<file path="src/rtl/fetch_ctrl_if.sv">
// Fetch-stage bus bundle: execute redirect and decode stall inputs, the
// instruction-memory req/ack port, and the decode-facing valid/instr outputs.
// The master modport is the fetch controller. The slave modport is its surroundings.
interface fetch_ctrl_if;
    logic        stall_i;
    logic        redirect_i;
    logic [31:0] redirect_pc_i;
    logic        mem_req_o;
    logic [31:0] mem_addr_o;
    logic        mem_ack_i;
    logic [31:0] mem_rdata_i;
    logic        instr_valid_o;
    logic [31:0] instr_o;
    logic [31:0] instr_pc_o;
    logic [31:0] pc_o;

    modport master (
        input  stall_i, redirect_i, redirect_pc_i, mem_ack_i, mem_rdata_i,
        output mem_req_o, mem_addr_o, instr_valid_o, instr_o, instr_pc_o, pc_o
    );

    modport slave (
        output stall_i, redirect_i, redirect_pc_i, mem_ack_i, mem_rdata_i,
        input  mem_req_o, mem_addr_o, instr_valid_o, instr_o, instr_pc_o, pc_o
    );
endinterface

</file>
<file path="src/rtl/fetch_ctrl.sv">
// Instruction fetch sequencer. It owns the PC and keeps at most one memory
// request outstanding. It hands each fetched word to decode with a
// valid/stall handshake. Execute redirects replace sequential PC+STEP flow.
// A redirect that arrives while a request is in flight waits in DRAIN. The
// stale response is absorbed there, and then the new target is requested.
module fetch_ctrl #(
    parameter logic [31:0] RESET_VECTOR = 32'h0000_0000,
    parameter logic [31:0] PC_STEP      = 32'd4
) (
    input  logic         clk,
    input  logic         reset,
    fetch_ctrl_if.master bus
);

    typedef enum logic [1:0] {
        BOOT  = 2'd0,
        REQ   = 2'd1,
        DRAIN = 2'd2,
        ISSUE = 2'd3
    } state_t;

    state_t      state_q;
    logic [31:0] pc_q;          // architectural next-fetch PC
    logic [31:0] req_addr_q;    // address of the request on the bus
    logic        req_q;
    logic        valid_q;
    logic [31:0] instr_q;
    logic [31:0] instr_pc_q;

    logic [31:0] pc_seq_d;      // sequential successor of pc_q
    logic [31:0] redirect_tgt_d;

    // Next-address arithmetic. Redirect targets are word aligned, and the sequential step wraps modulo 2^32.
    always_comb begin
        pc_seq_d       = pc_q + PC_STEP;
        redirect_tgt_d = bus.redirect_pc_i & 32'hFFFF_FFFC;
    end

    // Fetch FSM. All outputs are registered, so decode and memory see clean signals.
    always_ff @(posedge clk) begin
        if (!reset) begin
            state_q    <= BOOT;
            pc_q       <= RESET_VECTOR;
            req_addr_q <= RESET_VECTOR;
            req_q      <= 1'b0;
            valid_q    <= 1'b0;
            instr_q    <= 32'h0;
            instr_pc_q <= 32'h0;
        end else begin
            case (state_q)
                BOOT: begin
                    // Any ack seen here belongs to a request abandoned by reset.
                    state_q <= REQ;
                    req_q   <= 1'b1;
                    if (bus.redirect_i) begin
                        pc_q       <= redirect_tgt_d;
                        req_addr_q <= redirect_tgt_d;
                    end else begin
                        req_addr_q <= pc_q;
                    end
                end

                REQ: begin
                    if (bus.mem_ack_i && !bus.redirect_i) begin
                        instr_q    <= bus.mem_rdata_i;
                        instr_pc_q <= pc_q;
                        pc_q       <= pc_seq_d;
                        valid_q    <= 1'b1;
                        req_q      <= 1'b0;
                        state_q    <= ISSUE;
                    end else if (bus.mem_ack_i && bus.redirect_i) begin
                        // The response is on the wrong path. Start the new target at once.
                        pc_q       <= redirect_tgt_d;
                        req_addr_q <= redirect_tgt_d;
                    end else if (bus.redirect_i) begin
                        // Keep the in-flight address on the bus until memory answers.
                        pc_q    <= redirect_tgt_d;
                        state_q <= DRAIN;
                    end
                end

                DRAIN: begin
                    if (bus.mem_ack_i) begin
                        // Discard the stale word. The next request goes to the latest target.
                        state_q    <= REQ;
                        pc_q       <= bus.redirect_i ? redirect_tgt_d : pc_q;
                        req_addr_q <= bus.redirect_i ? redirect_tgt_d : pc_q;
                    end else if (bus.redirect_i) begin
                        pc_q <= redirect_tgt_d;
                    end
                end

                ISSUE: begin
                    if (bus.redirect_i) begin
                        valid_q    <= 1'b0;
                        pc_q       <= redirect_tgt_d;
                        req_addr_q <= redirect_tgt_d;
                        req_q      <= 1'b1;
                        state_q    <= REQ;
                    end else if (!bus.stall_i) begin
                        valid_q    <= 1'b0;
                        req_addr_q <= pc_q;
                        req_q      <= 1'b1;
                        state_q    <= REQ;
                    end
                end

                default: begin
                    state_q <= BOOT;
                    req_q   <= 1'b0;
                    valid_q <= 1'b0;
                end
            endcase
        end
    end

    // Drive the bus outputs from the registers.
    always_comb begin
        bus.mem_req_o     = req_q;
        bus.mem_addr_o    = req_addr_q;
        bus.instr_valid_o = valid_q;
        bus.instr_o       = instr_q;
        bus.instr_pc_o    = instr_pc_q;
        bus.pc_o          = pc_q;
    end

endmodule

</file>
<file path="src/flat_wrapper.sv">
// flat-port wrapper written by rule: the top's interface ports become plain ports
module fetch_ctrl_flat 
#(
    parameter logic [31:0] RESET_VECTOR = 32'h0000_0000,
    parameter logic [31:0] PC_STEP      = 32'd4
)
  (clk, reset, bus_stall_i, bus_redirect_i, bus_redirect_pc_i, bus_mem_ack_i, bus_mem_rdata_i, bus_mem_req_o, bus_mem_addr_o, bus_instr_valid_o, bus_instr_o, bus_instr_pc_o, bus_pc_o);
  fetch_ctrl_if bus_i ();
  input  logic clk;
  input  logic reset;
  input wire logic [$bits(bus_i.stall_i)-1:0] bus_stall_i;
  input wire logic [$bits(bus_i.redirect_i)-1:0] bus_redirect_i;
  input wire logic [$bits(bus_i.redirect_pc_i)-1:0] bus_redirect_pc_i;
  input wire logic [$bits(bus_i.mem_ack_i)-1:0] bus_mem_ack_i;
  input wire logic [$bits(bus_i.mem_rdata_i)-1:0] bus_mem_rdata_i;
  output wire logic [$bits(bus_i.mem_req_o)-1:0] bus_mem_req_o;
  output wire logic [$bits(bus_i.mem_addr_o)-1:0] bus_mem_addr_o;
  output wire logic [$bits(bus_i.instr_valid_o)-1:0] bus_instr_valid_o;
  output wire logic [$bits(bus_i.instr_o)-1:0] bus_instr_o;
  output wire logic [$bits(bus_i.instr_pc_o)-1:0] bus_instr_pc_o;
  output wire logic [$bits(bus_i.pc_o)-1:0] bus_pc_o;
  assign bus_i.stall_i = bus_stall_i;
  assign bus_i.redirect_i = bus_redirect_i;
  assign bus_i.redirect_pc_i = bus_redirect_pc_i;
  assign bus_i.mem_ack_i = bus_mem_ack_i;
  assign bus_i.mem_rdata_i = bus_mem_rdata_i;
  assign bus_mem_req_o = bus_i.mem_req_o;
  assign bus_mem_addr_o = bus_i.mem_addr_o;
  assign bus_instr_valid_o = bus_i.instr_valid_o;
  assign bus_instr_o = bus_i.instr_o;
  assign bus_instr_pc_o = bus_i.instr_pc_o;
  assign bus_pc_o = bus_i.pc_o;
  fetch_ctrl #(.RESET_VECTOR(RESET_VECTOR), .PC_STEP(PC_STEP)) u_core (.clk(clk), .reset(reset), .bus(bus_i));
endmodule
</file>
<file path="config.mk">
export PLATFORM = asap7
export DESIGN_NAME = fetch_ctrl_flat
export DESIGN_NICKNAME = d
export VERILOG_FILES = /design/src/rtl/fetch_ctrl_if.sv /design/src/rtl/fetch_ctrl.sv /design/src/flat_wrapper.sv
export SDC_FILE = /design/constraint.sdc
export NUM_CORES = 1
export LEC_CHECK = 0
export BUFFER_PORTS_ARGS = -buffer_cell BUFx2_ASAP7_75t_R
export CAP_MARGIN = 40
export CORE_MARGIN = 0.5
export CORE_UTILIZATION = 45
export CORNER = TC
export DETAILED_ROUTE_END_ITERATION = 7
export PLACE_DENSITY = 0.71
export SLEW_MARGIN = 20
export SYNTH_ARGS = -nofsm -noshare
export SYNTH_HDL_FRONTEND = slang
export SYNTH_SLANG_ARGS = --single-unit
</file>
<file path="constraint.sdc">
# times in ps, capacitances in fF
create_clock -name clk -period 310 [get_ports clk]
set_input_delay 62 -clock clk [delete_from_list [all_inputs] [get_ports clk]]
set_output_delay 62 -clock clk [all_outputs]
set_load 0.5 [all_outputs]
</file>
### After elaboration in Yosys (flattened, before gate mapping)

Cells that the tools add are included.

| storage, ports and cells | value |
|---|---|
| register bits | 132 |
| logic and storage cells | 55 |

| cells by class | value |
|---|---|
| $add $sub $neg | 1 |
| equal/unequal tests | 10 |
| muxes and demuxes | 25 |
| reduce and logical (&&, ||, !) cells | 12 |

Operators with widths:

| operator | number |
|---|---|
| two-way mux 32 bit | 8 |
| case mux 32 bit (4 select lines) | 1 |
| case mux 32 bit (2 select lines) | 1 |
| adder 32 x 3 -> 32 bit, second input constant | 1 |
| two-way mux 2 bit | 6 |
| case mux 2 bit (4 select lines) | 1 |
| AND reduction 4 bit | 2 |
| two-way mux 1 bit | 6 |
| inequality test 3 x 2 -> 1 bit, second input constant | 2 |
| AND reduction 3 bit | 2 |
| equality test 2 bit, second input constant | 2 |
| inequality test 2 x 1 -> 1 bit, second input constant | 2 |
| inequality test 2 bit, second input constant | 2 |
| inequality test 3 bit, second input constant | 1 |
| case mux 1 bit (3 select lines) | 1 |
| nonzero test 3 bit | 1 |
| OR reduction 3 bit | 1 |
| equality test 2 x 1 -> 1 bit, second input constant | 1 |
| logical AND 1 bit | 2 |
| zero test 2 bit | 1 |
| case mux 1 bit (2 select lines) | 1 |
| AND reduction 2 bit | 1 |
| nonzero test 2 bit | 1 |
| zero test 1 bit | 1 |

### Logic depth before layout (Yosys ltp)

Gate-level depths: netlist of run 1.

| logic depth | value |
|---|---|
| depth after elaboration | 4 |
| mapped depth | 7 |

### Least setup slack after synthesis of run 1

No wires, ideal clock.

| path | value |
|---|---|
| path type | flip-flop to flip-flop |
| start | register u_core.pc_q[6], in the netlist u_core.bus.pc_o[6] |
| end | register u_core.pc_q[31], in the netlist u_core.bus.pc_o[31] |
| arrival time | 317.4 ps |
| data required time | 303.2 ps |
| setup slack | -14.2 ps |
| cell stages (with the launch flop) | 7 |
| path through | DFFHQNx1 OR5x1 OR4x1 BUFx6f OR3x2 OR4x1 OA211x2 |

| on the way | value |
|---|---|
| longest elaborated chain between the ends | 3 |

RTL lines:

| element | RTL line | text |
|---|---|---|
| from (decl) | fetch_ctrl.sv:23 | `logic [31:0] pc_q;` |
| from (signal assigned) | fetch_ctrl.sv:56 | `pc_q <= redirect_tgt_d;` |
| from (signal assigned) | fetch_ctrl.sv:67 | `pc_q <= pc_seq_d;` |
| from (signal assigned) | fetch_ctrl.sv:73 | `pc_q <= redirect_tgt_d;` |
| adder 32 x 3 -> 32 bit | fetch_ctrl.sv:35 | `pc_seq_d = pc_q + PC_STEP;` |
| two-way mux 32 bit | fetch_ctrl.sv:64 | `if (bus.mem_ack_i && !bus.redirect_i) begin` |
| case mux 32 bit (2 select lines) | fetch_ctrl.sv:50 | `case (state_q)` |

No other way between the ends.
A chain may end at the register's enable or synchronous reset.

### Worst setup path in the final report of run 1

| path | value |
|---|---|
| start | register u_core.state_q[0] |
| end | register u_core.instr_pc_q[27], in the netlist u_core.bus.instr_pc_o[27] |

| on the way | value |
|---|---|
| longest elaborated chain between the ends | 2 |

RTL lines:

| element | RTL line | text |
|---|---|---|
| from (decl) | fetch_ctrl.sv:22 | `state_t state_q;` |
| from (signal assigned) | fetch_ctrl.sv:42 | `state_q <= BOOT;` |
| from (signal assigned) | fetch_ctrl.sv:53 | `state_q <= REQ;` |
| from (signal assigned) | fetch_ctrl.sv:70 | `state_q <= ISSUE;` |
| equality test 2 x 1 -> 1 bit | fetch_ctrl.sv:50 |  |
| AND reduction 2 bit (no line) | - |  |
| to (signal assigned) | fetch_ctrl.sv:66 | `instr_pc_q <= pc_q;` |
| to (decl) | fetch_ctrl.sv:28 | `logic [31:0] instr_pc_q;` |

No other way between the ends.

==> results of run 1 <==
==> cells in the mapped netlist, drive strengths merged <==
library cell,count
AND2,14
AND3,24
AND4,4
AND5,3
AO21,53
AO32,15
AOI21,6
AOI211,3
BUF,78
DFFHQN,132
INV,139
NAND2,79
NAND3,2
NOR2,34
NOR3,2
OA21,27
OA211,107
OAI21,4
OR2,38
OR3,15
OR4,17
OR5,3
XNOR2,3
XOR2,1
==> sequential cells by signal (all words and copies together) (netlist names) <==
signal	flops
u_core.bus.mem_req_o	1
u_core.state_q	2
u_core.bus.pc_o	32
u_core.bus.instr_pc_o	32
u_core.bus.mem_addr_o	32
u_core.bus.instr_valid_o	1
u_core.bus.instr_o	32
==> worst register-to-register path: cells and delay by family, from the launching register on <==
family / cells / stage delay, ps
buffers and inverters: 3 / 157
DFF: 1 / 57
and+or+nand+nor: 2 / 56
AOI/OAI and AO/OA: 1 / 36
==> how the worst min path moves through the flow <==
stage                     slack [ps]                                    end  cells after the start                                   from
after floorplan                   66  u_core.bus.mem_addr_o[0]$_SDFFE_PN0P_                      2  u_core.bus.mem_addr_o[0]$_SDFFE_PN0P_
final                              9    u_core.bus.instr_o[21]$_SDFFE_PN0P_                      2                    bus_mem_rdata_i[21]
after global routing               3    u_core.bus.instr_o[21]$_SDFFE_PN0P_                      2                    bus_mem_rdata_i[21]
after global placement            67  u_core.bus.mem_addr_o[0]$_SDFFE_PN0P_                      2  u_core.bus.mem_addr_o[0]$_SDFFE_PN0P_
after CTS                          5    u_core.bus.instr_o[21]$_SDFFE_PN0P_                      2                    bus_mem_rdata_i[21]
after detailed placement          67  u_core.bus.mem_addr_o[0]$_SDFFE_PN0P_                      2  u_core.bus.mem_addr_o[0]$_SDFFE_PN0P_
==> power by group through the flow <==
stage	Combinational [mW]	Clock [mW]	Sequential [mW]
after floorplan	0.183	0	0.589
after global placement	0.261	0	0.592
after detailed placement	0.263	0	0.592
after CTS	0.264	0.634	0.576
after global routing	0.276	0.649	0.577
final	0.263	0.627	0.576
==> stage by stage <==
step,util,instances
after floorplan,-,803
after global placement,0.5454,1086
after detailed placement,0.5454,1086
after CTS,0.5782,1118
after global routing,0.5786,1119
final,0.5786,1119
==> kinds of logic after synthesis <==
family | count (synthesis) | synth area share
buffers and inverters | 217 | 0.1249
xor gates and xnor gates | 4 | 0.006700
and+or+nand+nor | 235 | 0.2229
AOI/OAI and AO/OA | 215 | 0.2435
DFF | 132 | 0.4020
==> per-layer routing <==
layer | track usage | vias up | wire [µm]
M1 | - | 3055 | -
M2 | 0.2508 | 4047 | 866
M3 | 0.1931 | 457 | 954
M4 | 0.03127 | 121 | 179
M5 | 0.03142 | 0 | 90
M6 | 0 | 0 | 0
M7 | 0 | - | 0
==> final cells by class <==
cell class | count | area (µm²) | share of cell area
clock inverter | 8 | 1.210 | 0.01006
multi-input combinational | 454 | 45.31 | 0.3768
inverter | 139 | 6.080 | 0.05055
clock buffer | 24 | 5.599 | 0.04655
sequential | 132 | 38.49 | 0.3200
tap | 106 | 3.091 | 0.02570
timing repair buffer | 256 | 20.48 | 0.1703
==> run summary, run 1 <==
========================================================================================================
Status .................................................................................... finished, violations left
Violations in the final reports ........................................................... negative setup slack
Weighted congestion reported at the end of routability-driven placement ...................       0.5421
Arrival @ worst endpoint ..................................................................       388 ps
Overall track demand over capacity in global routing ......................................       0.1031
Number of max-slew violations in the final report .........................................            0
Count of buffering cells on the critical path with inverters included .....................            3
End of the critical path .................................................................. u_core.bus.instr_pc_o[27]$_SDFFE_PN0P_
CTS Hold Bufs .............................................................................            0
Worst reg2reg startpoint .................................................................. u_core.state_q[0]$_SDFFE_PN0P_
Max_slew headroom .........................................................................       0.4926
Reg-to-reg endpoint ....................................................................... u_core.bus.instr_pc_o[27]$_SDFFE_PN0P_
Sw Ratio ..................................................................................       0.2519
Sequential cell area fraction in the yosys report .........................................       0.4020
Worst-Margin Slew .........................................................................     162.4 ps
Sum of overflow across all layers after global routing ....................................            0
Post-CTS clock slew at the launch and capture registers of the worst setup and hold paths .        17 ps
Avg Vias per Cell .........................................................................        6.863
R2R Setup Slk .............................................................................        -2 ps
Max clock buf depth .......................................................................            2
Sort of element at the start of the critical path .........................................    flip-flop
Logic gate share of total power ...........................................................        0.179
Critical path depth in cells ..............................................................            6
Pre-CTS WS ................................................................................     4.566 ps
Worst setup path startpoint ............................................................... u_core.state_q[0]$_SDFFE_PN0P_
Maximum frequency from static timing analysis .............................................    3.205 GHz
CTS-repair resized insts ..................................................................            0
Category of the critical setup timing path ................................................   reg -> reg
Ratio of final minimum period to clock period .............................................        1.006
CTS Sinks .................................................................................          132
Root buffer cell ..........................................................................        BUFx4
Highest fanout seen on the critical path ..................................................           69
Fin Setup TNS .............................................................................    -2.059 ps
Total inserted antenna cells ..............................................................            0
Post-DP HPWL ..............................................................................     1.494 mm
Slowest stage cell on the critical path ...................................................     DFFHQNx1
Net switching power .......................................................................    0.3693 mW
Clk_skew ..................................................................................     5.560 ps
Wire length of the first global-routing pass ..............................................     3.292 mm
Via count .................................................................................        7,680
Filler cell count in the final layout .....................................................        1,128
Std-Cell Core Area ........................................................................    207.9 µm²
Cell taking the most area after synthesis .................................................     DFFHQNx1
Total Wirelength ..........................................................................     2.091 mm
Area share of the leading cell type in the synthesized netlist ............................       0.4020
Post-layout worst setup margin ............................................................    -1.987 ps
Count of max-cap constraint violations ....................................................            0
Number of buffers added for setup after CTS ...............................................            0
# nets final ..............................................................................        1,069
Initial detailed-routing violation count ..................................................          130
Die area ..................................................................................    242.9 µm²
Proportion of power drawn by flip-flops and latches .......................................        0.393
Total power draw ..........................................................................     1.466 mW
Flip-flop and latch count after synthesis .................................................          132
Internal cell power .......................................................................     1.097 mW
Syn_area_per_cell .........................................................................   0.1192 µm²
Clock network power share .................................................................        0.428
Number of endpoints failing setup at the final stage ......................................            2
Post-synth net total ......................................................................          872
Maximum resistive drop on vdd .............................................................     5.012 mV
TritonCTS clock tree ......................................................................         done
Worst hold-check path type ................................................................    in -> reg
CTS H-tree depth ..........................................................................            4
Instance area at placement ................................................................    113.4 µm²
Width of the chip .........................................................................     15.59 µm
Insertion delay of the later-clocked pin in the worst-skew pair ...........................        83 ps
Number of top-level design ports ..........................................................          199
DRC Markers ...............................................................................            0
Number of core rows .......................................................................           53
Design area ...............................................................................    120.3 µm²
Number of hold violations in the final report .............................................            0
Synthesis-to-finish area growth ...........................................................       25.61%
Critical path capture point type ..........................................................    flip-flop
Power density of the placed cells ......................................................... 12,190 nW/µm²
Crit path cell chain ...................................................................... INVx1 > AND4x1 > BUFx10 > BUFx3 > NAND2x1 > OA211x2
Worst path required time ..................................................................       386 ps
Wire length per cell after detailed routing ...............................................     1.869 µm
Most used cells in the layout excluding fill and tap cells ................................ BUFx2 (196), INVx1 (139), DFFHQNx1 (132), OA211x2 (107), NAND2x1 (79)
Leakage power .............................................................................     116.1 nW
Most common cell after layout, fill and taps aside ........................................        BUFx2
Final antenna-violating net count .........................................................            0
Number of clock buffers inserted by TritonCTS .............................................           17
Final critical delay including setup and external delays ..................................     312.0 ps
Die Span Y ................................................................................     15.59 µm
Netlist Area Pre-Place ....................................................................    95.75 µm²
Gate Count Post-Synth .....................................................................          803
First-pass DRT Iterations .................................................................            3
Worst hold margin .........................................................................     8.759 ps
CP peak stage delay .......................................................................        57 ps
Critical path's top delay family .......................................................... buffers and inverters
Warning count from the yosys run ..........................................................            1
Length in cells of the worst reg-to-reg path ..............................................            6
Via count of the first global-routing pass ................................................        6,938
Library cells used by synthesis ...........................................................           27
Effective utilization at floorplan ........................................................       0.4606
Port bufs .................................................................................          196
Synth top area cells ...................................................................... DFFHQNx1 (40%), OA211x2 (13%), NAND2x1 (7.2%)
Ratio of cells with drive above 1 in the final layout .....................................       0.4738
Pin count of the biggest net entering global routing ......................................           70
========================================================================================================
(Power assumes the default switching activity.)
==> run 2, diff against run 1 <==
--- a/config.mk
+++ b/config.mk
@@ -8,10 +8,10 @@
 export BUFFER_PORTS_ARGS = -buffer_cell BUFx2_ASAP7_75t_R
 export CAP_MARGIN = 40
 export CORE_MARGIN = 0.5
-export CORE_UTILIZATION = 45
+export CORE_UTILIZATION = 39
 export CORNER = TC
 export DETAILED_ROUTE_END_ITERATION = 7
-export PLACE_DENSITY = 0.71
+export PLACE_DENSITY = 0.61
 export SLEW_MARGIN = 20
 export SYNTH_ARGS = -nofsm -noshare
 export SYNTH_HDL_FRONTEND = slang
==> constraint.sdc (replaced) <==
# times in ps, capacitances in fF
create_clock -name clk -period 387 [get_ports clk]
set_input_delay 77.4 -clock clk [delete_from_list [all_inputs] [get_ports clk]]
set_output_delay 77.4 -clock clk [all_outputs]
set_load 0.5 [all_outputs]
==> run 2 against run 1 <==
  * The flow now finishes without violations
  * Largest power group is now registers
  * Power shrank 23%
  * Clock power shrank 27%
  * Die area grew 14%
  * Sequential power shrank 19%
  * Sequential cell count is the same
  * Count of clock-buffer cells in the layout shrank 2
  * Global-route usage shrank 0.92 points
  * Utilization shrank 9.3 points
  * Design area shrank 3.1%
  * Critical endpoint is now u_core.bus.pc_o[22]$_SDFF_PN0_
  * First-iteration DRC count grew 18%
  * Register-to-register slack gained 53 ps
==> run summary, run 2 (same netlist as run 1, synthesis figures left out) <==
========================================================================================================
Status ....................................................................................    completed
Clock network power share .................................................................        0.410
Number of clock buffers inserted by TritonCTS .............................................           17
Max clock buf depth .......................................................................            2
First-pass DRT Iterations .................................................................            4
Worst-Margin Slew .........................................................................     144.1 ps
Initial detailed-routing violation count ..................................................          154
M2 wire length ............................................................................       927 µm
CTS H-tree depth ..........................................................................            4
Via count of the first global-routing pass ................................................        6,800
Placed cell count .........................................................................        1,066
Max_slew headroom .........................................................................       0.5496
CTS-repair resized insts ..................................................................            0
Die Span Y ................................................................................     16.67 µm
M3 Wirelength .............................................................................       984 µm
CTS Hold Bufs .............................................................................            0
Maximum frequency from static timing analysis .............................................    2.979 GHz
CTS Sinks .................................................................................          132
Ratio of cells with drive above 1 in the final layout .....................................       0.4583
Via count .................................................................................        7,508
Logic gate share of total power ...........................................................        0.173
Pin count of the biggest net entering global routing ......................................           69
RSZ-0062 raised after global routing ......................................................        false
Die area ..................................................................................    277.8 µm²
Maximum resistive drop on vdd .............................................................     3.052 mV
Final antenna-violating net count .........................................................            0
Total Wirelength ..........................................................................     2.174 mm
Worst hold-check path type ................................................................    in -> reg
Worst setup path startpoint ............................................................... u_core.bus.pc_o[6]$_SDFF_PN0_
Post-DP HPWL ..............................................................................     1.499 mm
Worst path required time ..................................................................       456 ps
Weighted congestion reported at the end of routability-driven placement ...................       0.5348
Number of buffers added for setup after CTS ...............................................            0
Root buffer cell ..........................................................................        BUFx4
Ratio of final minimum period to clock period .............................................       0.8673
Std-Cell Core Area ........................................................................    240.2 µm²
Detailed-routed wire length on M4 .........................................................       168 µm
DRC Markers ...............................................................................            0
Wire length of the first global-routing pass ..............................................     3.377 mm
Overall track demand over capacity in global routing ......................................      0.09391
Number of core rows .......................................................................           57
Proportion of power drawn by flip-flops and latches .......................................        0.417
Sw Ratio ..................................................................................       0.2651
Sort of element at the start of the critical path .........................................    flip-flop
Final critical delay including setup and external delays ..................................     335.7 ps
Most used cells in the layout excluding fill and tap cells ................................ BUFx2 (195), INVx1 (139), DFFHQNx1 (132), OA211x2 (107), NAND2x1 (79)
Post-CTS clock slew at the launch and capture registers of the worst setup and hold paths .        17 ps
Critical path capture point type ..........................................................    flip-flop
Number of endpoints failing setup at the final stage ......................................            0
Effective utilization at floorplan ........................................................       0.3987
TritonCTS clock tree ......................................................................         done
Internal cell power .......................................................................    0.8242 mW
Reg-to-reg endpoint ....................................................................... u_core.bus.pc_o[22]$_SDFF_PN0_
Count of max-cap constraint violations ....................................................            0
Number of max-slew violations in the final report .........................................            0
Leakage power .............................................................................     108.7 nW
Net switching power .......................................................................    0.2974 mW
Length in cells of the worst reg-to-reg path ..............................................            6
Total inserted antenna cells ..............................................................            0
Port bufs .................................................................................          196
Pre-CTS WS ................................................................................     57.58 ps
Highest fanout seen on the critical path ..................................................            6
Post-layout worst setup margin ............................................................     51.34 ps
Most common cell after layout, fill and taps aside ........................................        BUFx2
Number of hold violations in the final report .............................................            0
R2R Setup Slk .............................................................................        51 ps
Avg Vias per Cell .........................................................................        6.838
Worst reg2reg startpoint .................................................................. u_core.bus.pc_o[6]$_SDFF_PN0_
Clk_skew ..................................................................................     8.501 ps
Synthesis-to-finish area growth ...........................................................       21.70%
Wire length per cell after detailed routing ...............................................     1.980 µm
Utilization after layout ..................................................................       0.4852
Category of the critical setup timing path ................................................   reg -> reg
Number of top-level design ports ..........................................................          199
End of the critical path .................................................................. u_core.bus.pc_o[22]$_SDFF_PN0_
Arrival @ worst endpoint ..................................................................       405 ps
Power density of the placed cells .........................................................  9627 nW/µm²
Sum of overflow across all layers after global routing ....................................            0
Non-filler cells in the finished layout ...................................................        1,098
Fin Setup TNS .............................................................................         0 ps
# nets final ..............................................................................        1,040
Width of the chip .........................................................................     16.67 µm
Insertion delay of the later-clocked pin in the worst-skew pair ...........................        87 ps
========================================================================================================
-- run 2: area by class of cell --
type / instances / area [µm²]
Fill cell: 1334 / 123.7
Multi-Input combinational cell: 454 / 45.31
Sequential cell: 132 / 38.49
Timing Repair Buffer: 227 / 17.36
Inverter: 139 / 6.080
Clock buffer: 22 / 4.768
Tap cell: 114 / 3.324
Clock inverter: 10 / 1.181
-- run 2: worst max-delay path, stage by stage (launching register included) --
cell      delay (ps)
DFFHQNx1          53
OR5x1             69
OR4x1             60
BUFx3             35
NOR3x1            32
AND5x1            47
OR3x1             18
-- run 2: stage by stage --
stage | hold slack (ps) | cell area (µm²) | power (mW)
floorplan | 66.33 | 95.75 | 0.6190
global placement | 66.83 | 110.6 | 0.6758
detailed placement | 67.21 | 110.6 | 0.6761
CTS | 21.56 | 116.5 | 1.128
global route | 15.90 | 116.5 | 1.151
finish | 21.04 | 116.5 | 1.122
-- run 2: power groups by stage --
| stage | Clock, mW | Sequential [mW] | Combinational (mW) |
|---|---|---|---|
| after floorplan | 0 | 0.472 | 0.147 |
| after global placement | 0 | 0.481 | 0.195 |
| after detailed placement | 0 | 0.481 | 0.195 |
| after CTS | 0.463 | 0.468 | 0.196 |
| after global routing | 0.477 | 0.469 | 0.206 |
| final | 0.459 | 0.468 | 0.195 |
-- run 2: worst min path at each step --
| stage | startpoint | to | slack (ps) | cells after the start |
|---|---|---|---|---|
| floorplan | u_core.bus.mem_addr_o[0]$_SDFFE_PN0P_ | u_core.bus.mem_addr_o[0]$_SDFFE_PN0P_ | 66 | 2 |
| global placement | u_core.bus.mem_addr_o[0]$_SDFFE_PN0P_ | u_core.bus.mem_addr_o[0]$_SDFFE_PN0P_ | 67 | 2 |
| detailed placement | u_core.bus.mem_addr_o[0]$_SDFFE_PN0P_ | u_core.bus.mem_addr_o[0]$_SDFFE_PN0P_ | 67 | 2 |
| CTS | bus_mem_rdata_i[31] | u_core.bus.instr_o[31]$_SDFFE_PN0P_ | 22 | 2 |
| global route | bus_mem_rdata_i[30] | u_core.bus.instr_o[30]$_SDFFE_PN0P_ | 16 | 2 |
| finish | bus_mem_rdata_i[30] | u_core.bus.instr_o[30]$_SDFFE_PN0P_ | 21 | 2 |
-- run 2: routing by layer --
| layer | track usage | up-vias |
|---|---|---|
| M7 | 0 | - |
| M2 | 0.2231 | 3978 |
| M1 | - | 2997 |
| M6 | 0 | 0 |
| M3 | 0.1748 | 402 |
| M5 | 0.03250 | 2 |
| M4 | 0.03058 | 129 |
==> run 3, diff against run 2 <==
==> constraint.sdc (replaced) <==
# times in ps, capacitances in fF
create_clock -name clk -period 387 [get_ports clk]
set_input_delay 38.7 -clock clk [delete_from_list [all_inputs] [get_ports clk]]
set_output_delay 38.7 -clock clk [all_outputs]
set_load 0.5 [all_outputs]
==> run 3 against run 2 <==
  * Count of clock-buffer cells in the layout decreased by 5
  * Die area unchanged
  * Global-route usage increased by 0.14 points
==> run summary, run 3 (same netlist as run 1, synthesis figures left out) <==
========================================================================================================
TritonCTS clock tree ......................................................................         done
Effective utilization at floorplan ........................................................       0.3987
Initial detailed-routing violation count ..................................................          133
Maximum frequency from static timing analysis .............................................    3.013 GHz
Root buffer cell ..........................................................................        BUFx4
Overall track demand over capacity in global routing ......................................      0.09534
Number of hold violations in the final report .............................................            0
M2 track utilization from global routing ..................................................       0.2284
Internal cell power .......................................................................    0.7632 mW
Critical path capture point type ..........................................................    flip-flop
Non-filler cells in the finished layout ...................................................        1,161
Max clock buf depth .......................................................................            2
Slowest stage cell on the critical path ...................................................     DFFHQNx1
Number of top-level design ports ..........................................................          199
GR Layer Usage M3 .........................................................................       0.1822
Weighted congestion reported at the end of routability-driven placement ...................       0.5364
Count of max-cap constraint violations ....................................................            0
# nets final ..............................................................................        1,103
Max_slew headroom .........................................................................       0.4207
Width of the chip .........................................................................     16.67 µm
Crit path cell chain ...................................................................... BUFx6f > AND4x1 > BUFx6f > OA21x2 > OA211x2
Avg Vias per Cell .........................................................................        6.642
Wire length of the first global-routing pass ..............................................     3.458 mm
Highest fanout seen on the critical path ..................................................           61
Ratio of cells with drive above 1 in the final layout .....................................       0.4909
Critical path's top delay family ..........................................................   flip-flops
CTS H-tree depth ..........................................................................            4
DRC Markers ...............................................................................            0
Wire length per cell after detailed routing ...............................................     1.922 µm
Number of buffers added for setup after CTS ...............................................            0
Fin Setup TNS .............................................................................         0 ps
Post-DP HPWL ..............................................................................     1.516 mm
Via count of the first global-routing pass ................................................        7,086
Worst-Margin Slew .........................................................................     185.4 ps
Port bufs .................................................................................          196
Proportion of power drawn by flip-flops and latches .......................................        0.436
Maximum resistive drop on vdd .............................................................     3.102 mV
Total inserted antenna cells ..............................................................            0
Clock network power share .................................................................        0.371
CP peak stage delay .......................................................................        85 ps
Global-route M4 utilization ...............................................................      0.02777
Die area ..................................................................................    277.8 µm²
Power density of the placed cells .........................................................  8872 nW/µm²
Final critical delay including setup and external delays ..................................     331.9 ps
Most common cell after layout, fill and taps aside ........................................        BUFx2
Worst path required time ..................................................................       456 ps
Sw Ratio ..................................................................................       0.2879
Arrival @ worst endpoint ..................................................................       401 ps
CTS Sinks .................................................................................          132
Leakage power .............................................................................     111.3 nW
RSZ-0062 raised after global routing ......................................................        false
Number of max-slew violations in the final report .........................................            0
Std-Cell Core Area ........................................................................    240.2 µm²
Synthesis-to-finish area growth ...........................................................       26.18%
Worst hold-check path type ................................................................    in -> reg
Number of clock buffers inserted by TritonCTS .............................................           17
Total Wirelength ..........................................................................     2.231 mm
Sort of element at the start of the critical path .........................................    flip-flop
Number of endpoints failing setup at the final stage ......................................            0
Post-CTS clock slew at the launch and capture registers of the worst setup and hold paths .        16 ps
Net switching power .......................................................................    0.3086 mW
GR peak layer .............................................................................           M2
Die Span Y ................................................................................     16.67 µm
Pin count of the biggest net entering global routing ......................................           76
Count of buffering cells on the critical path with inverters included .....................            2
Sum of overflow across all layers after global routing ....................................            0
Placed cell count .........................................................................        1,065
Ratio of final minimum period to clock period .............................................       0.8576
Insertion delay of the later-clocked pin in the worst-skew pair ...........................        84 ps
Final antenna-violating net count .........................................................            0
Cell with the most instances on the worst path ............................................       BUFx6f
Status ....................................................................................    completed
Clk_skew ..................................................................................     6.299 ps
Via count .................................................................................        7,711
Logic gate share of total power ...........................................................        0.193
Most used cells in the layout excluding fill and tap cells ................................ BUFx2 (259), INVx1 (139), DFFHQNx1 (132), OA211x2 (107), NAND2x1 (79)
First-pass DRT Iterations .................................................................            4
Category of the critical setup timing path ................................................   reg -> reg
Number of core rows .......................................................................           57
========================================================================================================
[run 3: changes by cell type in the layout (fill, tap and decap cells not counted), sizes merged]
cell     previous run  this run
CKINVDC             1         4
INV               148       150
BUF               249       307
[run 3: metrics by stage]
step	worst slack [ps]	instance area, µm²	power, mW	hold WS [ps]	utilization
CTS	53.37	119.1	1.074	0.4688	0.4960
floorplan	62.78	95.75	0.6190	49.57	-
global route	44.91	120.8	1.102	0.2613	0.5030
detailed placement	57.53	110.4	0.6765	67.19	0.4598
finish	55.10	120.8	1.072	4.124	0.5030
global placement	59.85	110.4	0.6762	66.87	0.4598
[run 3: repair_timing]
action / 4_1_cts / 5_1_grt
setup endpoints to repair: 0 / 0
hold buffers: 41 / 23
gates resized for setup: 0 / 0
endpoints found under the hold margin: 41 / 23
[run 3: worst reg2reg max path: stages (launching register included)]
cell	delay, ps
DFFHQNx1	85
BUFx6f	38
AND4x1	43
BUFx6f	37
OA21x2	89
OA211x2	27
[run 3: path summary, 6_finish.rpt]
| check | from | to | slack (ps) | cells after the start |
|---|---|---|---|---|
| setup / recovery | u_core.state_q[1]$_SDFFE_PN0P_ | u_core.bus.pc_o[27]$_SDFF_PN0_ | 55 | 5 |
| hold / removal | bus_mem_rdata_i[4] | u_core.bus.instr_o[4]$_SDFFE_PN0P_ | 4 | 3 |
| setup reg to reg | u_core.state_q[1]$_SDFFE_PN0P_ | u_core.bus.pc_o[27]$_SDFF_PN0_ | 55 | 5 |
| hold reg to reg | u_core.bus.mem_addr_o[0]$_SDFFE_PN0P_ | u_core.bus.mem_addr_o[0]$_SDFFE_PN0P_ | 67 | 2 |
[run 3: power by group through the flow]
stage / logic (mW) / clock network, mW / registers [mW]
after floorplan: 0.147 / 0 / 0.472
after CTS: 0.205 / 0.403 / 0.467
after global routing: 0.218 / 0.416 / 0.468
final: 0.207 / 0.398 / 0.467
after global placement: 0.196 / 0 / 0.480
after detailed placement: 0.197 / 0 / 0.480
[run 3: final cells by class]
| class | instances | area [µm²] |
|---|---|---|
| Clock buffer | 17 | 3.368 |
| Clock inverter | 15 | 2.347 |
| Fill cell | 1305 | 119.4 |
| Tap cell | 114 | 3.324 |
| Inverter | 139 | 6.080 |
| Sequential cell | 132 | 38.49 |
| Timing Repair Buffer | 290 | 21.88 |
| Multi-Input combinational cell | 454 | 45.31 |
[run 3: layer usage]
metal / part of all wire / wire [µm]
M7: 0 / 0
M2: 0.43 / 965
M4: 0.068 / 151
M3: 0.46 / 1030
M6: 0 / 0
M5: 0.038 / 84
